===== config.mk =====
export PLATFORM = ihp-sg13g2
export DESIGN_NAME = fft_window
export DESIGN_NICKNAME = d
export VERILOG_FILES = /design/src/rtl/fft_window_pkg.sv /design/src/rtl/fft_window_mul.sv /design/src/rtl/fft_window.sv
export SDC_FILE = /design/constraint.sdc
export NUM_CORES = 1
export LEC_CHECK = 0
export ABC_CLOCK_PERIOD_IN_PS = 6000
export BUFFER_PORTS_ARGS = -buffer_cell sg13g2_buf_2
export CAP_MARGIN = 40
export CORE_ASPECT_RATIO = 0.7
export CORE_MARGIN = 20
export CORE_UTILIZATION = 50
export CTS_CLUSTER_DIAMETER = 80
export DETAILED_ROUTE_END_ITERATION = 8
export PLACE_DENSITY = 0.67
export SLEW_MARGIN = 0
export SYNTH_ARGS = -nofsm -noshare
export SYNTH_HDL_FRONTEND = slang
export SYNTH_SLANG_ARGS = --single-unit
export TNS_END_PERCENT = 1

===== constraint.sdc =====
create_clock -name clk_i -period 6 [get_ports clk_i]
set_input_delay 1.2 -clock clk_i [delete_from_list [all_inputs] [get_ports clk_i]]
set_output_delay 1.2 -clock clk_i [all_outputs]
set_load 0.01 [all_outputs]

===== src/rtl/fft_window_pkg.sv =====
// fft_window shared types and arithmetic
// Window rounding/saturation helpers used by the pipeline
package fft_window_pkg;

  localparam int WMAX = 32;
  localparam int UNITY = 2 ** 15 - 1;

  typedef struct packed {
    logic signed [WMAX-1:0] data;
    logic                   last;
    logic                   sat;
  } win_beat_t;

  function automatic logic [WMAX-1:0] win_unity(input int cw);
    return WMAX'((64'sd1 <<< (cw - 1)) - 64'sd1);
  endfunction

  // Round half up, shift back to Q1.x, clip to dw bits
  function automatic logic [WMAX:0] win_sat_prod(
    input logic signed [2*WMAX-1:0] p,
    input int                       dw,
    input int                       cw
  );
    logic signed [2*WMAX-1:0] r;
    logic signed [2*WMAX-1:0] hi;
    logic signed [2*WMAX-1:0] lo;
    logic                     sat;
    logic [WMAX-1:0]          res;
    r   = (p + (64'sd1 <<< (cw - 2))) >>> (cw - 1);
    hi  = (64'sd1 <<< (dw - 1)) - 64'sd1;
    lo  = -hi - 64'sd1;
    sat = 1'b0;
    res = r[WMAX-1:0];
    if (r > hi) begin
      res = hi[WMAX-1:0];
      sat = 1'b1;
    end else if (r < lo) begin
      res = lo[WMAX-1:0];
      sat = 1'b1;
    end
    return {sat, res};
  endfunction

  function automatic logic [WMAX:0] win_round_sat(
    input logic signed [WMAX-1:0] data,
    input logic signed [WMAX-1:0] coef,
    input int                     dw,
    input int                     cw
  );
    logic signed [2*WMAX-1:0] p;
    p = (2*WMAX)'(data) * (2*WMAX)'(coef);
    return win_sat_prod(p, dw, cw);
  endfunction

endpackage


===== src/rtl/fft_window_mul.sv =====
// fft_window two-stage multiply pipeline
// S1 holds the product, S2 the rounded/saturated beat
module fft_window_mul
  import fft_window_pkg::*;
#(
  parameter int DATA_WIDTH = 16,
  parameter int COEF_WIDTH = 16
) (
  input  logic                         clk_i,
  input  logic                         rst_i,
  input  logic                         flush_i,
  input  logic                         adv1_i,
  input  logic                         adv2_i,
  input  logic                         in_fire_i,
  input  logic signed [DATA_WIDTH-1:0] data_i,
  input  logic signed [COEF_WIDTH-1:0] coef_i,
  input  logic                         bypass_i,
  input  logic                         last_i,
  output logic                         s1_valid_o,
  output logic                         valid_o,
  output win_beat_t                    beat_o
);

  localparam int PW = DATA_WIDTH + COEF_WIDTH;

  logic                         s1_valid_q;
  logic signed [PW-1:0]         s1_prod_q;
  logic signed [DATA_WIDTH-1:0] s1_data_q;
  logic                         s1_byp_q;
  logic                         s1_last_q;
  logic                         s2_valid_q;
  win_beat_t                    s2_q;
  win_beat_t                    s2_d;
  logic [WMAX:0]                rs;

  // S1 valid: loads on advance, cleared by flush
  always_ff @(posedge clk_i) begin
    if (rst_i) begin
      s1_valid_q <= 1'b0;
    end else if (flush_i) begin
      s1_valid_q <= 1'b0;
    end else if (adv1_i) begin
      s1_valid_q <= in_fire_i;
    end
  end

  // S1 payload: product plus raw sample for bypass
  always_ff @(posedge clk_i) begin
    if (adv1_i && in_fire_i) begin
      s1_prod_q <= data_i * coef_i;
      s1_data_q <= data_i;
      s1_byp_q  <= bypass_i;
      s1_last_q <= last_i;
    end
  end

  // S2 next beat: round/saturate or pass through
  always_comb begin
    rs = win_sat_prod(
      {{(2*WMAX-PW){s1_prod_q[PW-1]}}, s1_prod_q},
      DATA_WIDTH, COEF_WIDTH);
    s2_d.last = s1_last_q;
    if (s1_byp_q) begin
      s2_d.data = {{(WMAX-DATA_WIDTH){s1_data_q[DATA_WIDTH-1]}},
                   s1_data_q};
      s2_d.sat  = 1'b0;
    end else begin
      s2_d.data = rs[WMAX-1:0];
      s2_d.sat  = rs[WMAX];
    end
  end

  // S2 register: payload only moves when a beat arrives
  always_ff @(posedge clk_i) begin
    if (rst_i) begin
      s2_valid_q <= 1'b0;
      s2_q       <= '0;
    end else if (flush_i) begin
      s2_valid_q <= 1'b0;
    end else if (adv2_i) begin
      s2_valid_q <= s1_valid_q;
      if (s1_valid_q) s2_q <= s2_d;
    end
  end

  assign s1_valid_o = s1_valid_q;
  assign valid_o    = s2_valid_q;
  assign beat_o     = s2_q;

endmodule


===== src/rtl/fft_window.sv =====
// fft_window: windowing stage in front of fft_core
// Coef table, frame index, bypass latch and handshake
module fft_window
  import fft_window_pkg::*;
#(
  parameter int FFT_SIZE   = 16,
  parameter int DATA_WIDTH = 16,
  parameter int COEF_WIDTH = 16
) (
  input  logic                        clk_i,
  input  logic                        rst_i,
  input  logic [DATA_WIDTH-1:0]       s_data_i,
  input  logic                        s_valid_i,
  output logic                        s_ready_o,
  output logic [DATA_WIDTH-1:0]       m_data_o,
  output logic                        m_valid_o,
  input  logic                        m_ready_i,
  output logic                        m_last_o,
  input  logic                        bypass_i,
  input  logic                        flush_i,
  input  logic                        coef_we_i,
  input  logic [$clog2(FFT_SIZE)-1:0] coef_addr_i,
  input  logic [COEF_WIDTH-1:0]       coef_data_i,
  output logic                        sat_o
);

  localparam int AW = $clog2(FFT_SIZE);
  localparam logic [COEF_WIDTH-1:0] UNITY_C =
    COEF_WIDTH'(win_unity(COEF_WIDTH));

  logic [COEF_WIDTH-1:0] coef_q [FFT_SIZE];
  logic [AW-1:0]         idx_q;
  logic [AW-1:0]         idx_d;
  logic                  byp_q;
  logic                  byp_cur;
  logic                  adv1;
  logic                  adv2;
  logic                  s1_valid;
  logic                  in_fire;
  logic                  first;
  win_beat_t             beat;
  logic                  unused_hi;

  assign adv2      = !m_valid_o || m_ready_i;
  assign adv1      = !s1_valid || adv2;
  assign s_ready_o = adv1 && !rst_i && !flush_i;
  assign in_fire   = s_valid_i && s_ready_o;
  assign first     = (idx_q == '0);
  assign byp_cur   = first ? bypass_i : byp_q;

  // Coefficient table; a write lands after this cycle's read
  always_ff @(posedge clk_i) begin
    if (rst_i) begin
      for (int i = 0; i < FFT_SIZE; i++) coef_q[i] <= UNITY_C;
    end else if (coef_we_i) begin
      coef_q[coef_addr_i] <= coef_data_i;
    end
  end

  // Next frame index: flush restarts, accepts advance
  always_comb begin
    idx_d = idx_q;
    if (flush_i) idx_d = '0;
    else if (in_fire) idx_d = idx_q + AW'(1);
  end

  // Index counter and per-frame bypass latch
  always_ff @(posedge clk_i) begin
    if (rst_i) begin
      idx_q <= '0;
      byp_q <= 1'b0;
    end else begin
      idx_q <= idx_d;
      if (in_fire && first) byp_q <= bypass_i;
    end
  end

  fft_window_mul #(
    .DATA_WIDTH(DATA_WIDTH),
    .COEF_WIDTH(COEF_WIDTH)
  ) u_mul (
    .clk_i      (clk_i),
    .rst_i      (rst_i),
    .flush_i    (flush_i),
    .adv1_i     (adv1),
    .adv2_i     (adv2),
    .in_fire_i  (in_fire),
    .data_i     (s_data_i),
    .coef_i     (coef_q[idx_q]),
    .bypass_i   (byp_cur),
    .last_i     (idx_q == AW'(FFT_SIZE - 1)),
    .s1_valid_o (s1_valid),
    .valid_o    (m_valid_o),
    .beat_o     (beat)
  );

  assign m_data_o  = beat.data[DATA_WIDTH-1:0];
  assign m_last_o  = m_valid_o && beat.last;
  assign sat_o     = m_valid_o && m_ready_i && beat.sat;
  assign unused_hi = ^beat.data[WMAX-1:DATA_WIDTH];

endmodule


===== ihp-sg13g2_excerpts/config.mk =====
# Some lines of ihp-sg13g2/config.mk
# A value set with ?= is a default, which the design's own settings replace.
export DONT_USE_CELLS += \
sg13g2_lgcp_1 \
sg13g2_sighold \
sg13g2_slgcp_1 \
sg13g2_dfrbp_2
export MIN_ROUTING_LAYER    ?= Metal2
export MAX_ROUTING_LAYER    ?= Metal5

===== ihp-sg13g2_excerpts/tech.lef =====
# Some lines of ihp-sg13g2/lef/sg13g2_tech.lef
LAYER Metal1
  TYPE ROUTING ;
  DIRECTION HORIZONTAL ;
  PITCH 0.42 ;
  WIDTH 0.16 ;
END Metal1
LAYER Metal2
  TYPE ROUTING ;
  DIRECTION VERTICAL ;
  PITCH 0.48 ;
  WIDTH 0.20 ;
END Metal2
LAYER Metal3
  TYPE ROUTING ;
  DIRECTION HORIZONTAL ;
  PITCH 0.42 ;
  WIDTH 0.20 ;
END Metal3
LAYER Metal4
  TYPE ROUTING ;
  DIRECTION VERTICAL ;
  PITCH 0.48 ;
  WIDTH 0.20 ;
END Metal4
LAYER Metal5
  TYPE ROUTING ;
  DIRECTION HORIZONTAL ;
  PITCH 0.42 ;
  WIDTH 0.20 ;
END Metal5
# Some lines of ihp-sg13g2/lef/sg13g2_stdcell.lef
SITE CoreSite
  CLASS CORE ;
  SIZE 0.48 BY 3.78 ;
END CoreSite

===== ihp-sg13g2_excerpts/setRC.tcl =====
# Some lines of ihp-sg13g2/setRC.tcl
# kohm/um and pF/um, for estimates until the routed wires are extracted.
set_layer_rc -layer Metal2 -resistance 2.53519E-03 -capacitance 1.69121E-04
set_layer_rc -layer Metal3 -resistance 1.54329E-03 -capacitance 1.82832E-04
set_layer_rc -layer Metal4 -resistance 6.31424E-04 -capacitance 1.66454E-04
set_layer_rc -layer Metal5 -resistance 6.84051E-04 -capacitance 8.57431E-05
set_wire_rc -signal -resistance 2.07259E-03 -capacitance 1.73072E-04
set_wire_rc -clock -resistance 2.48603E-03 -capacitance 1.44812E-04

===== ihp-sg13g2_excerpts/cells.lib =====
/* Parts of the Liberty data used for synthesis and timing (excerpt, values as in the source).
   Cells: for some kinds of gate, the type with the most instances after synthesis of the first run.
   It also covers part of the worst setup path after layout of the first run. Delay tables are given
   for some arcs of that path. Further tables are examples, with their first few index points only.
   Everything else is left out. */
/* ihp-sg13g2/lib/sg13g2_stdcell_typ_1p20V_25C.lib */
library (sg13g2_stdcell_typ_1p20V_25C) {
  delay_model : table_lookup;
  capacitive_load_unit (1,pf);
  leakage_power_unit : "1pW";
  time_unit : "1ns";
  voltage_unit : "1V";
  nom_temperature : 25;
  nom_voltage : 1.2;
  operating_conditions (sg13g2_stdcell_typ_1p20V_25C) {
    process : 1;
    temperature : 25;
    voltage : 1.2;
  }
  power_lut_template (POWER_7x7ds1) {
    variable_1 : input_transition_time;
    variable_2 : total_output_net_capacitance;
  }
  lu_table_template (TIMING_DELAY_7x7ds1) {
    variable_1 : input_net_transition;
    variable_2 : total_output_net_capacitance;
  }
  cell (sg13g2_a21oi_1) {
    area : 9.072;
    cell_leakage_power : 114.477;
    pin (Y) {
      direction : "output";
      function : "!((A1*A2)+B1)";
      max_capacitance : 0.3;
      timing () {
        related_pin : "A2";
        timing_sense : negative_unate;
        timing_type : combinational;
        cell_fall (TIMING_DELAY_7x7ds1) {
          index_1 ("0.0186, 0.0966, 0.174, 0.3294, 0.6408, 1.263, 2.5074");
          index_2 ("0.001, 0.0234, 0.039, 0.0648, 0.108, 0.18, 0.3");
          values ( \
            "0.0437264, 0.138243, 0.202253, 0.307777, 0.484323, 0.777835, 1.26719", \
            "0.0725252, 0.175583, 0.240124, 0.345771, 0.522307, 0.816419, 1.30523", \
            "0.0914559, 0.207923, 0.275062, 0.381905, 0.558629, 0.85247, 1.34211", \
            "0.117786, 0.261257, 0.336195, 0.449849, 0.629933, 0.924408, 1.41415", \
            "0.153592, 0.344823, 0.436272, 0.566693, 0.762833, 1.06775, 1.55973", \
            "0.200996, 0.46861, 0.587389, 0.752247, 0.983912, 1.32493, 1.84301", \
            "0.265774, 0.637842, 0.805929, 1.027, 1.32473, 1.73945, 2.33171" \
          );
        }
      }
    }
    pin (A1) {
      direction : "input";
      capacitance : 0.00301392;
      rise_capacitance : 0.00298592;
      fall_capacitance : 0.00304192;
    }
    pin (A2) {
      direction : "input";
      capacitance : 0.00304949;
      rise_capacitance : 0.00309582;
      fall_capacitance : 0.00300316;
    }
    pin (B1) {
      direction : "input";
      capacitance : 0.00287829;
      rise_capacitance : 0.0029488;
      fall_capacitance : 0.00280779;
    }
  }
  cell (sg13g2_buf_1) {
    area : 7.2576;
    cell_leakage_power : 110.317;
    pin (X) {
      direction : "output";
      function : "A";
      max_capacitance : 0.3;
    }
    pin (A) {
      direction : "input";
      capacitance : 0.00226339;
      rise_capacitance : 0.00229273;
      fall_capacitance : 0.00223405;
    }
  }
  cell (sg13g2_dfrbpq_1) {
    area : 48.9888;
    pin (Q) {
      direction : "output";
      function : "IQ";
      max_capacitance : 0.3;
      timing () {
        related_pin : "CLK";
        timing_sense : non_unate;
        timing_type : rising_edge;
        cell_rise (TIMING_DELAY_7x7ds1) {
          index_1 ("0.0186, 0.0966, 0.174, 0.3294, 0.6408, 1.263, 2.5074");
          index_2 ("0.001, 0.0234, 0.039, 0.0648, 0.108, 0.18, 0.3");
          values ( \
            "0.156312, 0.221556, 0.264872, 0.336742, 0.456284, 0.655461, 0.98727", \
            "0.193883, 0.259702, 0.303134, 0.374646, 0.494267, 0.693571, 1.02603", \
            "0.219552, 0.28525, 0.328671, 0.400172, 0.519756, 0.718981, 1.05283", \
            "0.258003, 0.323679, 0.367198, 0.438686, 0.558207, 0.75734, 1.0894", \
            "0.313349, 0.378983, 0.422406, 0.494019, 0.613563, 0.812697, 1.14462", \
            "0.389671, 0.455303, 0.498808, 0.570266, 0.689911, 0.889149, 1.22102", \
            "0.492522, 0.55849, 0.601935, 0.673454, 0.793027, 0.992345, 1.32417" \
          );
        }
      }
    }
    pin (CLK) {
      direction : "input";
      capacitance : 0.00276968;
      rise_capacitance : 0.00296935;
      fall_capacitance : 0.00253673;
    }
    pin (D) {
      direction : "input";
      capacitance : 0.00141962;
      rise_capacitance : 0.00140953;
      fall_capacitance : 0.00142972;
    }
    pin (RESET_B) {
      direction : "input";
      capacitance : 0.00508666;
      rise_capacitance : 0.00509659;
      fall_capacitance : 0.00507838;
    }
    ff (IQ,IQN) {
      clear : "RESET_B'";
      clocked_on : "CLK";
      next_state : "D";
    }
  }
  cell (sg13g2_nand2_1) {
    area : 7.2576;
    cell_leakage_power : 81.2456;
    pin (Y) {
      direction : "output";
      function : "!(A*B)";
      max_capacitance : 0.3;
    }
    pin (A) {
      direction : "input";
      capacitance : 0.00288593;
      rise_capacitance : 0.00292764;
      fall_capacitance : 0.00284422;
    }
    pin (B) {
      direction : "input";
      capacitance : 0.00297812;
      rise_capacitance : 0.00309603;
      fall_capacitance : 0.0028602;
    }
  }
  cell (sg13g2_nor2_1) {
    area : 7.2576;
    pin (Y) {
      direction : "output";
      function : "!(A+B)";
      max_capacitance : 0.3;
      timing () {
        related_pin : "A";
        timing_sense : negative_unate;
        timing_type : combinational;
        cell_rise (TIMING_DELAY_7x7ds1) {
          index_1 ("0.0186, 0.0966, 0.174, 0.3294, 0.6408, 1.263, 2.5074");
          index_2 ("0.001, 0.0234, 0.039, 0.0648, 0.108, 0.18, 0.3");
          values ( \
            "0.0419479, 0.172917, 0.262696, 0.410879, 0.65908, 1.07259, 1.76256", \
            "0.0656106, 0.20404, 0.294121, 0.442904, 0.691418, 1.10509, 1.79543", \
            "0.078468, 0.231196, 0.322426, 0.471306, 0.720053, 1.13415, 1.82326", \
            "0.0942048, 0.278964, 0.376611, 0.528871, 0.778382, 1.19248, 1.88214", \
            "0.113173, 0.354733, 0.468592, 0.635964, 0.89528, 1.31255, 2.0027", \
            "0.138483, 0.462657, 0.607311, 0.806095, 1.09842, 1.54006, 2.23976", \
            "0.171975, 0.607649, 0.801928, 1.06065, 1.41535, 1.92632, 2.68189" \
          );
        }
      }
    }
    pin (A) {
      direction : "input";
      capacitance : 0.00304068;
      rise_capacitance : 0.00301218;
      fall_capacitance : 0.00306918;
    }
    pin (B) {
      direction : "input";
      capacitance : 0.00291906;
      rise_capacitance : 0.00299277;
      fall_capacitance : 0.00284534;
    }
  }
  cell (sg13g2_xnor2_1) {
    area : 14.5152;
    cell_leakage_power : 194.767;
    pin (Y) {
      direction : "output";
      function : "!(A^B)";
      max_capacitance : 0.3;
      internal_power () {
        related_pin : "B";
        rise_power (POWER_7x7ds1) {
          index_1 ("0.0186, 0.0966, 0.174");
          index_2 ("0.001, 0.0234");
          values ( \
            "0.00795466, 0.0079216", \
            "0.00761747, 0.00777512", \
            "0.00762305, 0.00778906" \
          );
        }
      }
    }
    pin (A) {
      direction : "input";
      capacitance : 0.00562179;
      rise_capacitance : 0.00565498;
      fall_capacitance : 0.0055886;
    }
    pin (B) {
      direction : "input";
      capacitance : 0.00508831;
      rise_capacitance : 0.00510961;
      fall_capacitance : 0.00506701;
    }
  }
}

* Word-level counts from Yosys, hierarchy flattened
Memories as Yosys holds them, arrays and structs flattened. A register that Yosys moved wholly into a read port is not among the register bits.
Cells that the tools add are included.
** Cells by class
- Add/subtract/negate cells :: 2
- Multipliers :: 1
- $lt $le $gt $ge :: 2
- Equality and inequality tests :: 1
- Mux-type cells :: 17
- Bitwise gates (word level) :: 1
- Reductions and logical operators :: 18
** Operators by type and width (count)
- 16-bit 2-to-1 mux :: 4
- 32-bit by 16-bit adder with 33-bit output (second input constant) :: 1
- 16-bit by 16-bit multiplier with 32-bit output :: 1
- 18-bit by 16-bit greater-than comparator with 1-bit output (second input constant) :: 1
- 18-bit by 16-bit < comparator with 1-bit output (second input constant) :: 1
- 16-bit OR reduction :: 1
- 4-bit 2-to-1 mux :: 3
- 1-bit 2-to-1 mux :: 10
- 1-bit logical AND :: 8
- 4-bit by 1-bit adder with 4-bit output (second input constant) :: 1
- 4-bit equality test (second input constant) :: 1
- 1-bit logical NOT :: 4
- 4-bit logical NOT :: 1
- 3-bit AND reduction :: 1
- 1-bit logical OR :: 2
- 2-bit OR reduction :: 1
- 1-bit inverter :: 1
** Storage, ports and cells
- Register bits :: 75
- RAM bits :: 256
- Input port bits :: 43
- Output and inout port bits :: 20
- Logic and storage cells :: 54
- Memories kept :: 1
** Memory list
- coef_q :: words 16, width 16, rd ports 1, clocked after memory_dff 1, wr ports 16, RTL line fft_window.sv:31 : logic [COEF_WIDTH-1:0] coef_q [FFT_SIZE];

* Longest topological paths before layout
Gate-level depths: netlist of the first run.
- Word-level depth :: 8
- Depth in mapped cells :: 41
- Gate-level depth less buffers :: 29

* By module
Synthesis of the first run repeated with hierarchy kept, for this count alone.
** Second synthesis, totals
- Cells, all modules :: 3851
- Area total of the unflattened synthesis :: 55353.7 um^2
** By module, submodules not included
- fft_window_mul :: instances 1, cells an instance 2765, area an instance 30439.5 um^2, sequential area each 2743.4 um^2
- fft_window :: instances 1, cells an instance 1086, area an instance 24914.1 um^2, sequential area each 12982.0 um^2

* Least setup slack after synthesis of the first run
OpenSTA, ideal clock, no wires.
- Path kind :: input -> register
- Start :: input port s_data_i[7]
- End :: register u_mul.s1_prod_q[31]
- Setup time :: 0.128 ns
- Arrival :: 5.008 ns
- Data required time :: 5.872 ns
- Path slack :: 0.864 ns
- Stages on the path :: 35
- Buffers on the path :: 6
- Cell sequence :: buf_1 > nor2b_1 > o21ai_1 > or4_1 > a221oi_1 > or3_1 > buf_1 > nand2_1 > a21o_1 > buf_1 > and2_1 > buf_1 > and4_1 > nor4_1 > mux2_1 > o21ai_1 > nand3_1 > a22oi_1 > a21o_1 > a21oi_1 > nor4_1 > o21ai_1 > a22oi_1 > buf_4 > a221oi_1 > nand4_1 > a21o_1 > buf_2 > a21oi_2 > o21ai_1 > nand3_1 > a21oi_1 > o21ai_1 > xnor2_1 > o21ai_1
** Between the ends
- Cells in the longest elaborated chain, start to end :: 1
** Ends and longest elaborated chain
- start: declaration :: RTL line fft_window.sv:12 : input logic [DATA_WIDTH-1:0] s_data_i,
- 16-bit by 16-bit multiplier with 32-bit output :: RTL line fft_window_mul.sv:50 : s1_prod_q <= data_i * coef_i;
- end signal: assignment :: RTL line fft_window_mul.sv:50
- end: declaration :: RTL line fft_window_mul.sv:27 : logic signed [PW-1:0] s1_prod_q;
Every way passes these cells.
A chain may end at the register's enable or synchronous reset.

* The excerpt's cells in the synthesized netlist of the first run
** Instances and area
- a21oi_1 :: count 442, total area 4009.8 um^2
- nand2_1 :: count 438, total area 3178.8 um^2
- xnor2_1 :: count 401, total area 5820.6 um^2
- buf_1 :: count 397, total area 2881.3 um^2
- dfrbpq_1 :: count 321, total area 15725.4 um^2
- nor2_1 :: count 304, total area 2206.3 um^2
- types not in the excerpt (33) :: count 1741, total area 19560.9 um^2
- total :: count 4044, total area 53383.2 um^2

* Worst setup path after layout of the first run, arc by arc
Loads are pin plus wire capacitance. Wire resistance can move a delay away from a plain table lookup.
** Start of the path
- Path kind :: register -> register
- Launch clock arrival :: 0.2801 ns
** Arcs
- dfrbpq_1 :: timing arc CLK->Q, edge in and out rise->rise, input wire delay 0.0000 ns, input slew 0.0242 ns, output load 0.0455 pF, cell delay 0.2852 ns
- buf_1 :: timing arc A->X, edge in and out rise->rise, input wire delay 0.0012 ns, input slew 0.1892 ns, output load 0.0341 pF, cell delay 0.2037 ns
- buf_2 :: timing arc A->X, edge in and out rise->rise, input wire delay 0.0004 ns, input slew 0.1453 ns, output load 0.0585 pF, cell delay 0.1968 ns
- buf_1 :: timing arc A->X, edge in and out rise->rise, input wire delay 0.0009 ns, input slew 0.1262 ns, output load 0.0477 pF, cell delay 0.2248 ns
- nor2b_1 :: timing arc A->Y, edge in and out rise->fall, input wire delay 0.0002 ns, input slew 0.1990 ns, output load 0.0075 pF, cell delay 0.0872 ns
- a22oi_1 :: timing arc B2->Y, edge in and out fall->rise, input wire delay 0.0001 ns, input slew 0.0606 ns, output load 0.0187 pF, cell delay 0.1714 ns
- a21o_1 :: timing arc A2->X, edge in and out rise->rise, input wire delay 0.0004 ns, input slew 0.1885 ns, output load 0.0295 pF, cell delay 0.2345 ns
- a21oi_1 :: timing arc A1->Y, edge in and out rise->fall, input wire delay 0.0011 ns, input slew 0.1290 ns, output load 0.0146 pF, cell delay 0.1464 ns
- xnor2_1 :: timing arc A->Y, edge in and out fall->fall, input wire delay 0.0001 ns, input slew 0.1148 ns, output load 0.0060 pF, cell delay 0.1340 ns
- xnor2_1 :: timing arc B->Y, edge in and out fall->rise, input wire delay 0.0000 ns, input slew 0.0660 ns, output load 0.0267 pF, cell delay 0.2206 ns
- xor2_1 :: timing arc A->X, edge in and out rise->rise, input wire delay 0.0007 ns, input slew 0.2422 ns, output load 0.0140 pF, cell delay 0.2262 ns
- o21ai_1 :: timing arc B1->Y, edge in and out rise->fall, input wire delay 0.0000 ns, input slew 0.1561 ns, output load 0.0182 pF, cell delay 0.1601 ns
- [... 11 more ...]
- a22oi_1 :: timing arc A2->Y, edge in and out fall->rise, input wire delay 0.0000 ns, input slew 0.0584 ns, output load 0.0207 pF, cell delay 0.1930 ns
- a221oi_1 :: timing arc A1->Y, edge in and out rise->fall, input wire delay 0.0006 ns, input slew 0.2043 ns, output load 0.0069 pF, cell delay 0.1519 ns
- nand4_1 :: timing arc C->Y, edge in and out fall->rise, input wire delay 0.0001 ns, input slew 0.1169 ns, output load 0.0126 pF, cell delay 0.1117 ns
- a21o_1 :: timing arc A2->X, edge in and out rise->rise, input wire delay 0.0002 ns, input slew 0.0852 ns, output load 0.0115 pF, cell delay 0.1462 ns
- a21oi_1 :: timing arc A2->Y, edge in and out rise->fall, input wire delay 0.0001 ns, input slew 0.0596 ns, output load 0.0064 pF, cell delay 0.0829 ns
- o21ai_1 :: timing arc A2->Y, edge in and out fall->rise, input wire delay 0.0001 ns, input slew 0.0805 ns, output load 0.0147 pF, cell delay 0.1814 ns
- buf_1 :: timing arc A->X, edge in and out rise->rise, input wire delay 0.0000 ns, input slew 0.1772 ns, output load 0.0070 pF, cell delay 0.1222 ns
- nand2_2 :: timing arc B->Y, edge in and out rise->fall, input wire delay 0.0001 ns, input slew 0.0424 ns, output load 0.0161 pF, cell delay 0.0748 ns
- nor2_1 :: timing arc A->Y, edge in and out fall->rise, input wire delay 0.0002 ns, input slew 0.0877 ns, output load 0.0048 pF, cell delay 0.0865 ns
- o21ai_1 :: timing arc A2->Y, edge in and out rise->fall, input wire delay 0.0000 ns, input slew 0.0811 ns, output load 0.0076 pF, cell delay 0.0885 ns
- xnor2_1 :: timing arc A->Y, edge in and out fall->fall, input wire delay 0.0001 ns, input slew 0.0960 ns, output load 0.0048 pF, cell delay 0.1228 ns
- o21ai_1 :: timing arc A2->Y, edge in and out fall->rise, input wire delay 0.0000 ns, input slew 0.0558 ns, output load 0.0028 pF, cell delay 0.0854 ns
** End of the path
- Arrival :: 5.8176 ns
- Data required time :: 6.1508 ns
- Path slack :: 0.3333 ns

==> results of run 1 <==
## where the power goes
part	internal, mW	switching, mW
clock	1.48	0.700
sequential	2.83	0.0558
combinational	2.73	4.17
## state kept, by name, indices dropped and copies added (netlist names), named ones only
register,count
byp_q,1
coef_q,256
idx_q,4
u_mul.beat_o,18
u_mul.s1_byp_q,1
u_mul.s1_data_q,16
u_mul.s1_last_q,1
u_mul.s1_prod_q,18
u_mul.s1_valid_o,1
u_mul.valid_o,1
## area by class of cell
type                       instances  area [um2]  share of cell area
inverter                          98         537             0.00924
timing repair buffer             454        3540              0.0609
tie                              321        2330              0.0401
sequential                       321       15700               0.271
clock inverter                     1        5.44           0.0000937
multi-input combinational       3158       33200               0.571
clock buffer                      61        2770              0.0476
## worst max-delay path by stage
stage	from	end	slack (ps)
detailed placement	s_data_i[0]	u_mul.s1_prod_q[29]	140
global route	register	u_mul.s1_prod_q[29]	2
CTS	register	u_mul.s1_prod_q[29]	220
global placement	s_data_i[0]	u_mul.s1_prod_q[29]	310
floorplan	s_data_i[7]	u_mul.s1_prod_q[31]	860
finish	register	u_mul.s1_prod_q[29]	330
## through the flow
stage / setup WS [ps] / utilization / power (mW)
2_1_floorplan: 864 / - / 8.29
3_3_place_gp: 315 / 0.525 / 9.44
3_5_place_dp: 142 / 0.525 / 9.51
4_1_cts: 219 / 0.552 / 11.8
5_1_grt: 2.14 / 0.555 / 12.7
6_report: 333 / 0.555 / 12.0
## Yosys cell counts, drive strengths merged
library cell | instances | area share
a21oi | 446 | 0.076
nand3 | 81 | 0.014
nor2b | 62 | 0.011
tiehi | 1 | 0.00014
mux2 | 110 | 0.037
nor2 | 309 | 0.042
nand2 | 440 | 0.060
and3 | 21 | 0.0050
nor4 | 38 | 0.0084
and2 | 65 | 0.011
xor2 | 104 | 0.028
xnor2 | 401 | 0.11
or3 | 12 | 0.0029
and4 | 12 | 0.0033
dfrbpq | 321 | 0.29
a22oi | 51 | 0.010
inv | 98 | 0.010
nor3 | 285 | 0.049
or4 | 22 | 0.0060
nand4 | 25 | 0.0051
nand2b | 74 | 0.013
mux4 | 34 | 0.024
a21o | 91 | 0.022
nand3b | 4 | 0.00095
a221oi | 32 | 0.0087
or2 | 48 | 0.0082
o21ai | 391 | 0.066
buf | 466 | 0.074
## layout by cell type, fill, tap and decap left out, drive strengths merged, types with 51 or more instances in the layout
cell type  synthesis  routed
tiehi              1     321
a21oi            446     446
nand3             81      81
nor2b             62      62
nor2             309     309
mux2             110     110
nand2            440     440
nand2b            74      74
xor2             104     104
a22oi             51      51
nor3             285     285
xnor2            401     401
dfrbpq           321     321
inv               98      99
o21ai            391     391
buf              466     515
and2              65      65
a21o              91      91
## what timing repair did
action,4_1_cts,5_1_grt
setup buffers,0,23
resized for setup,0,16
endpoints found under the hold margin,0,0
setup endpoints to repair,0,6
## kinds of logic after synthesis
family / count (synthesis) / synth area share
AOI/OAI and AO/OA: 1011 / 0.183
xor gates and xnor gates: 505 / 0.137
buffers and inverters: 564 / 0.0845
DFF: 321 / 0.295
muxes: 144 / 0.0617
other: 1 / 0.000136
and+or+nand+nor: 1498 / 0.238
## routing by layer
metal / part of all wire / global-route usage
Metal4: 0.031 / 0.00155
Metal2: 0.42 / 0.233
Metal3: 0.54 / 0.243
Metal5: 0.0060 / 0.00146
## worst max-delay path: cells and delay by family, from the launching register on
kind | cells | cell delay (ps)
AO/OA/AOI/OAI | 16 | 2380
AND/OR/NAND/NOR | 8 | 960
buffers and inverters | 5 | 950
XOR/XNOR | 4 | 700
flip-flops | 1 | 290
multiplexers | 1 | 220
==> impl_metrics.csv, run 1 <==
group,metric,value,unit
outcome,status,"completed",
clock_network,htree_levels,3,
setup_path,end_kind,"register",
placed_design,place.gp.congestion,0.523,
cells_and_area,antennaDiodeCount,0,
synth,syn-cell-area,53400,um2
routing,metal3_length,69800,um
worst_hold_path,hold_class,"register to register",
setup_path,rr_endpoint,"u_mul.s1_prod_q[29]",
setup_path,rrSetupSlack,330,ps
routing,drcViolationCount,0,
power,vdd_drop_max,17.7,mV
synth,ys_seq_area_frac,0.295,
cells_and_area,fillCellCount,5934,
floorplan,start_util,0.510,
setup_path,reg2reg_depth,34,
grt,grt_pass1_vias,28100,
grt,grt_first_pass_wirelength,193000,um
worst_hold_path,hold_path_end,"u_mul.s1_prod_q[27]",
clock_network,cts_buffers,52,
timing,tightest_slew,834,ps
grt,grtUsageTotal,0.121,
routing,vias,28200,
floorplan,core.rowCount,71,
setup_path,crit_path_max_incr_delay,290,ps
cells_and_area,final_nets,4449,
timing,fin_worst_skew,7.35,ps
cells_and_area,stdcell_count,4414,
cells_and_area,syn_to_final_growth,8.83,%
routing,drtPass1Iterations,5,
timing,hold_violations,0,
timing,hold_ws,286,ps
routing,wl_per_cell,29.1,um
timing,period_minus_slack,5670,ps
setup_path,worstSetupPathType,"register to register",
placed_design,place_area,55000,um2
clock_network,path_clk_slew,30,ps
setup_path,cpMaxStageDelayCell,"dfrbpq_1",
floorplan,core,105000,um2
setup_path,required,6150,ps
setup_path,critical_path_arrival,5820,ps
clock_network,root_buffer,"buf_16",
synth,syn_avg_cell_area,13.2,um2
floorplan,chipHeight,313,um
synth,synth_warnings,1,
routing,wl_metal4,4020,um
routing,metal2_length,54100,um
floorplan,die_width,431,um
worst_hold_path,min_from,"u_mul.s1_prod_q[27]",
floorplan,taps,0,
placed_design,numPortBuffers,62,
clock_network,cts.sinks,321,
timing,rsz0062_at_grt,"no",
timing,setup_viol,0,
timing,slew_headroom,0.668,
synth,synth-seq-cells,321,
grt,grt_max_degree,9,
timing,finalMaxSlewViolations,0,
clock_network,cts.hold.buffers_added,0,
setup_path,cp_max_fo,8,
setup_path,critPathMostFrequentCell,"o21ai_1",
clock_network,cts_max_path_buffers,3,
flow_run,maxCapViolations,0,
timing,fin_crit_sh,0.944,
floorplan,ioPinCount,63,
worst_hold_path,hold_depth,2,
routing,ant_nets,0,
power,total_leakage_power,3200,nW
routing,via_per_inst,6.39,
grt,grt_antenna_before_repair,0,
synth,synth_cells,4044,
routing,drt-total-wl,129000,um
grt,grt-ovfl-total,0,
floorplan,die-area,135000,um2
placed_design,dp.final_hpwl,105000,um
cells_and_area,final_layout_size_suffix_gt1_frac,0.0408,
placed_design,dp_cells,4329,
power,powerDensity,206,nW/um2
setup_path,cp-start-kind,"register",
clock_network,clock_latency,280,ps
synth,synthDistinctLibCells,39,
timing,drv_fanout,0,
routing,dr.first_iter.drc_count,1618,
timing,finalSetupTns,0,ps
timing,fmax,176,MHz
cells_and_area,final_area,58100,um2
clock_network,cts_tree,"built",
(Power assumes the default switching activity.)
==> inputs of run 2 (changes only) <==
Settings changed: MAX_ROUTING_LAYER set to Metal4.
==> run 2 against run 1 <==
Clock power about the same; sequential power about the same; first-iteration DRC count up 0.49%; design area unchanged; worst hold slack about the same; flip-flop and latch count unchanged; total power down 0.17%; cell count unchanged; global-route usage up 4.6 points.
==> impl_metrics.csv, run 2 (synthesis results as in run 1) <==
group,metric,value,unit
timing,fin_crit_sh,0.946,
routing,drcViolationCount,0,
setup_path,cpMaxStageDelayCell,"nor4_1",
cells_and_area,layout_commonest_cell,"a21oi_1",
cells_and_area,stdcell_count,4414,
power,p_total,11.9,mW
outcome,status,"completed",
placed_design,place.gp.congestion,0.650,
timing,finalMaxSlewViolations,0,
setup_path,worstSetupPathType,"register to register",
setup_path,critical_path_arrival,5830,ps
setup_path,crit_family,"compound AO/OA/AOI/OAI gates",
cells_and_area,final_layout_size_suffix_gt1_frac,0.0408,
clock_network,cts_max_path_buffers,3,
floorplan,core.rowCount,71,
timing,hold_violations,0,
grt,grtUsageTotal,0.166,
routing,drt-total-wl,129000,um
floorplan,core,105000,um2
routing,ant_nets,0,
worst_hold_path,hold_class,"register to register",
timing,period_minus_slack,5680,ps
power,total_leakage_power,3200,nW
routing,drtPass1Iterations,5,
cells_and_area,final_cell_mix,"a21oi_1 (441), nand2_1 (438), xnor2_1 (401)",
setup_path,cp_max_fo,7,
clock_network,cts_buffers,52,
placed_design,dp.final_hpwl,105000,um
timing,setup_slack,323,ps
timing,tightest_slew,836,ps
timing,slew_headroom,0.667,
floorplan,taps,0,
routing,wl_metal4,4040,um
power,powerDensity,206,nW/um2
routing,metal2_length,54400,um
timing,fin_worst_skew,7.73,ps
placed_design,dp_slack,142,ps
cells_and_area,fillCellCount,5934,
cells_and_area,final_nets,4449,
cells_and_area,largest_reg_flops,256,
clock_network,htree_levels,3,
routing,vias,28200,
timing,drv_fanout,0,
clock_network,root_buffer,"buf_16",
setup_path,required,6150,ps
setup_path,crit_path_max_incr_delay,340,ps
routing,via_per_inst,6.39,
cells_and_area,antennaDiodeCount,0,
grt,grt_first_pass_wirelength,193000,um
setup_path,crit_buf_inv,4,
timing,fmax,176,MHz
clock_network,path_clk_slew,20,ps
power,vdd_drop_max,17.7,mV
grt,grt-ovfl-total,0,
routing,metal3_length,70600,um
setup_path,cp-start-kind,"register",
routing,wl_per_cell,29.2,um
placed_design,numPortBuffers,62,
grt,grt_antenna_before_repair,0,
grt,grt_pass1_vias,28300,
timing,setup_viol,0,
floorplan,ioPinCount,63,
clock_network,cts.hold.buffers_added,0,
cells_and_area,syn_to_final_growth,8.83,%
flow_run,maxCapViolations,0,
clock_network,cts_tree,"built",
routing,dr.first_iter.drc_count,1626,
clock_network,clock_latency,280,ps
cells_and_area,regMostFlops,"coef_q",
floorplan,start_util,0.510,
setup_path,end_kind,"register",
setup_path,critPathMostFrequentCell,"o21ai_1",
floorplan,die_width,431,um
grt,grt_max_degree,9,
floorplan,chipHeight,313,um
placed_design,dp_cells,4329,
clock_network,cts.sinks,321,
floorplan,die-area,135000,um2
run 2: stage by stage:
step	TNS, ps	utilization	cell area [um2]	hold WS [ps]
final	0	0.555	58100	286
after global routing	-2.09	0.555	58100	306
after CTS	0	0.552	57800	289
after detailed placement	0	0.525	55000	281
after global placement	0	0.525	55000	277
after floorplan	0	-	55700	262
run 2: layer usage:
| metal | global-route usage | part of all wire | vias to the layer above |
|---|---|---|---|
| Metal3 | 0.245 | 0.55 | 697 |
| Metal1 | - | - | 14300 |
| Metal4 | 0.00139 | 0.031 | 0 |
| Metal2 | 0.233 | 0.42 | 13200 |
| Metal5 | - | 0 | - |
run 2: path summary, 6_finish.rpt:
| check | slack (ps) | to | depth (start not counted) | from |
|---|---|---|---|---|
| max | 320 | u_mul.s1_prod_q[29] | 33 | register |
| min | 290 | u_mul.s1_prod_q[27] | 2 | u_mul.s1_prod_q[27] |
| max reg2reg | 320 | u_mul.s1_prod_q[29] | 33 | register |
| min reg2reg | 290 | u_mul.s1_prod_q[27] | 2 | u_mul.s1_prod_q[27] |
run 2: power by group:
group          total (mW)  internal [mW]  switching [mW]
combinational        6.87           2.73            4.14
sequential           2.89           2.83          0.0556
clock                2.18           1.48           0.701
run 2: worst min-delay path, cell delays in order, from the launching register on:
cell      delay (ps)
dfrbpq_1         180
nand2_1           40
o21ai_1           40
run 2: final cells by class:
cell class	count	area, um2	area share
clock buffers	61	2770	0.0476
clock inverters	1	5.44	0.0000937
inverters	98	537	0.00924
multi-input cells	3158	33200	0.571
flip-flops and latches	321	15700	0.271
tie cells	321	2330	0.0401
repair buffers	454	3540	0.0609
run 2: repair_timing:
action,4_1_cts,5_1_grt
setup buffers,0,23
resized for setup,0,16
setup endpoints to repair,0,6
==> inputs of run 3 (changes only) <==
Settings changed: ABC_CLOCK_PERIOD_IN_PS 6000 to 6900, SKIP_CTS_REPAIR_TIMING set to 1.
Clock period 6 ns to 6.9 ns, I/O delays scaled along.
==> run 3 against run 2 <==
Cell count is 1.5% lower; sequential power is 13% lower; clock power is 15% lower; worst hold slack hardly changed; combinational power is 16% lower; flip-flop and latch count stayed put; wire length is 2.2% lower; total power is 15% lower; clock skew is 1.7 ps lower; count of clock-buffer cells in the layout is 2 lower; global-route usage is 0.25 points lower; largest cell class unchanged.
==> impl_metrics.csv, run 3 (synthesis results as in run 1) <==
group,metric,value,unit
outcome,status,"completed",
cells_and_area,regMostFlops,"coef_q",
placed_design,dp_cells,4288,
timing,hold_violations,0,
power,p_total,10.1,mW
placed_design,numPortBuffers,62,
clock_network,clock_latency,290,ps
timing,fin_worst_skew,5.99,ps
cells_and_area,largest_reg_flops,256,
grt,grt-ovfl-total,0,
floorplan,ioPinCount,63,
cells_and_area,fillCellCount,6048,
power,swShare,0.412,
setup_path,reg2reg_depth,31,
cells_and_area,layout_commonest_cell,"a21oi_1",
power,powerDensity,177,nW/um2
floorplan,taps,0,
power,clkPwrFrac,0.183,
floorplan,start_util,0.510,
worst_hold_path,hold_depth,2,
routing,vias,27700,
clock_network,root_buffer,"buf_16",
flow_run,maxCapViolations,0,
timing,fmax,153,MHz
timing,setup_viol,0,
timing,period_minus_slack,6520,ps
power,intPower,5.96,mW
grt,grt_antenna_before_repair,0,
routing,via_per_inst,6.38,
routing,metal2_length,53600,um
power,total_leakage_power,3220,nW
clock_network,cts_max_path_buffers,3,
timing,finalSetupTns,0,ps
routing,wl_metal4,3450,um
timing,finalMaxSlewViolations,0,
timing,drv_fanout,0,
setup_path,required,7050,ps
power,power.share.sequential,0.248,
cells_and_area,final_util,0.548,
setup_path,cpMaxStageDelayCell,"nor4_1",
timing,slew_headroom,0.651,
worst_hold_path,hold_class,"register to register",
cells_and_area,antennaDiodeCount,0,
routing,wl_per_cell,29.0,um
routing,metal3_length,69100,um
floorplan,core,105000,um2
cells_and_area,final_nets,4384,
routing,top_layer_used,"Metal4",
placed_design,place.gp.congestion,0.646,
floorplan,die-area,135000,um2
routing,drtPass1Iterations,5,
cells_and_area,final_layout_size_suffix_gt1_frac,0.0336,
timing,setup_slack,376,ps
grt,grt_max_degree,9,
routing,drt-total-wl,126000,um
grt,grt_first_pass_wirelength,191000,um
timing,fin_crit_sh,0.945,
clock_network,path_clk_slew,20,ps
grt,grtUsageTotal,0.164,
routing,ant_nets,0,
setup_path,end_kind,"register",
cells_and_area,final_cell_mix,"a21oi_1 (442), nand2_1 (438), xnor2_1 (401)",
timing,rsz0062_at_grt,"no",
power,vdd_drop_max,9.83,mV
floorplan,chipHeight,313,um
floorplan,die_width,431,um
clock_network,cts.sinks,321,
clock_network,htree_levels,3,
cells_and_area,stdcell_count,4348,
setup_path,cp_max_fo,7,
setup_path,cp-start-kind,"register",
clock_network,cts_tree,"built",
routing,drcViolationCount,0,
placed_design,dp_slack,556,ps
cells_and_area,syn_to_final_growth,7.50,%
timing,tightest_slew,875,ps
placed_design,dp.final_hpwl,103000,um
setup_path,crit_path_max_incr_delay,720,ps
setup_path,critPathMostFrequentCell,"o21ai_1",
clock_network,cts_buffers,51,
floorplan,core.rowCount,71,
routing,dr.first_iter.drc_count,1459,
setup_path,worstSetupPathType,"register to register",
power,combPwrFrac,0.569,
grt,grt_pass1_vias,28300,
power,p_sw,4.17,mW
setup_path,critical_path_arrival,6680,ps
run 3: worst paths after layout:
kind | start | end | slack [ps]
setup / recovery | register | u_mul.s1_prod_q[31] | 380
hold / removal | u_mul.s1_data_q[15] | u_mul.s1_data_q[15] | 290
setup reg to reg | register | u_mul.s1_prod_q[31] | 380
hold reg to reg | u_mul.s1_data_q[15] | u_mul.s1_data_q[15] | 290
run 3: critical path, delay by kind of cell, from the launching register on:
family,cells,cell delay (ps)
xor gates and xnor gates,2,300
muxes,2,420
buffers and inverters,2,370
AOI/OAI and AO/OA,15,2260
DFF,1,200
and+or+nand+nor,10,2830
run 3: power by group through the flow:
stage	registers [mW]	clock network (mW)	logic, mW
2_1_floorplan	2.50	0	4.71
3_3_place_gp	2.52	0	5.60
3_5_place_dp	2.53	0	5.68
4_1_cts	2.51	1.85	5.74
5_1_grt	2.52	1.92	6.41
6_report	2.51	1.86	5.77
run 3: per-stage QoR:
stage	hold slack [ps]	instance area [um2]
finish	286	57400
global route	310	57400
CTS	292	57400
detailed placement	278	54700
global placement	276	54700
floorplan	262	55700
run 3: per-layer routing:
layer   up-vias  track usage
Metal5        -            -
Metal3      636        0.241
Metal2    12900        0.230
Metal1    14200            -
Metal4        0     0.000681
run 3: final cells by class:
| class | instances | area [um2] | area share |
|---|---|---|---|
| Multi-Input combinational cell | 3158 | 33100 | 0.578 |
| Tie cell | 321 | 2330 | 0.0406 |
| Inverter | 98 | 537 | 0.00936 |
| Clock buffer | 59 | 2680 | 0.0466 |
| Clock inverter | 1 | 10.9 | 0.000190 |
| Timing Repair Buffer | 390 | 2970 | 0.0517 |
| Sequential cell | 321 | 15700 | 0.274 |
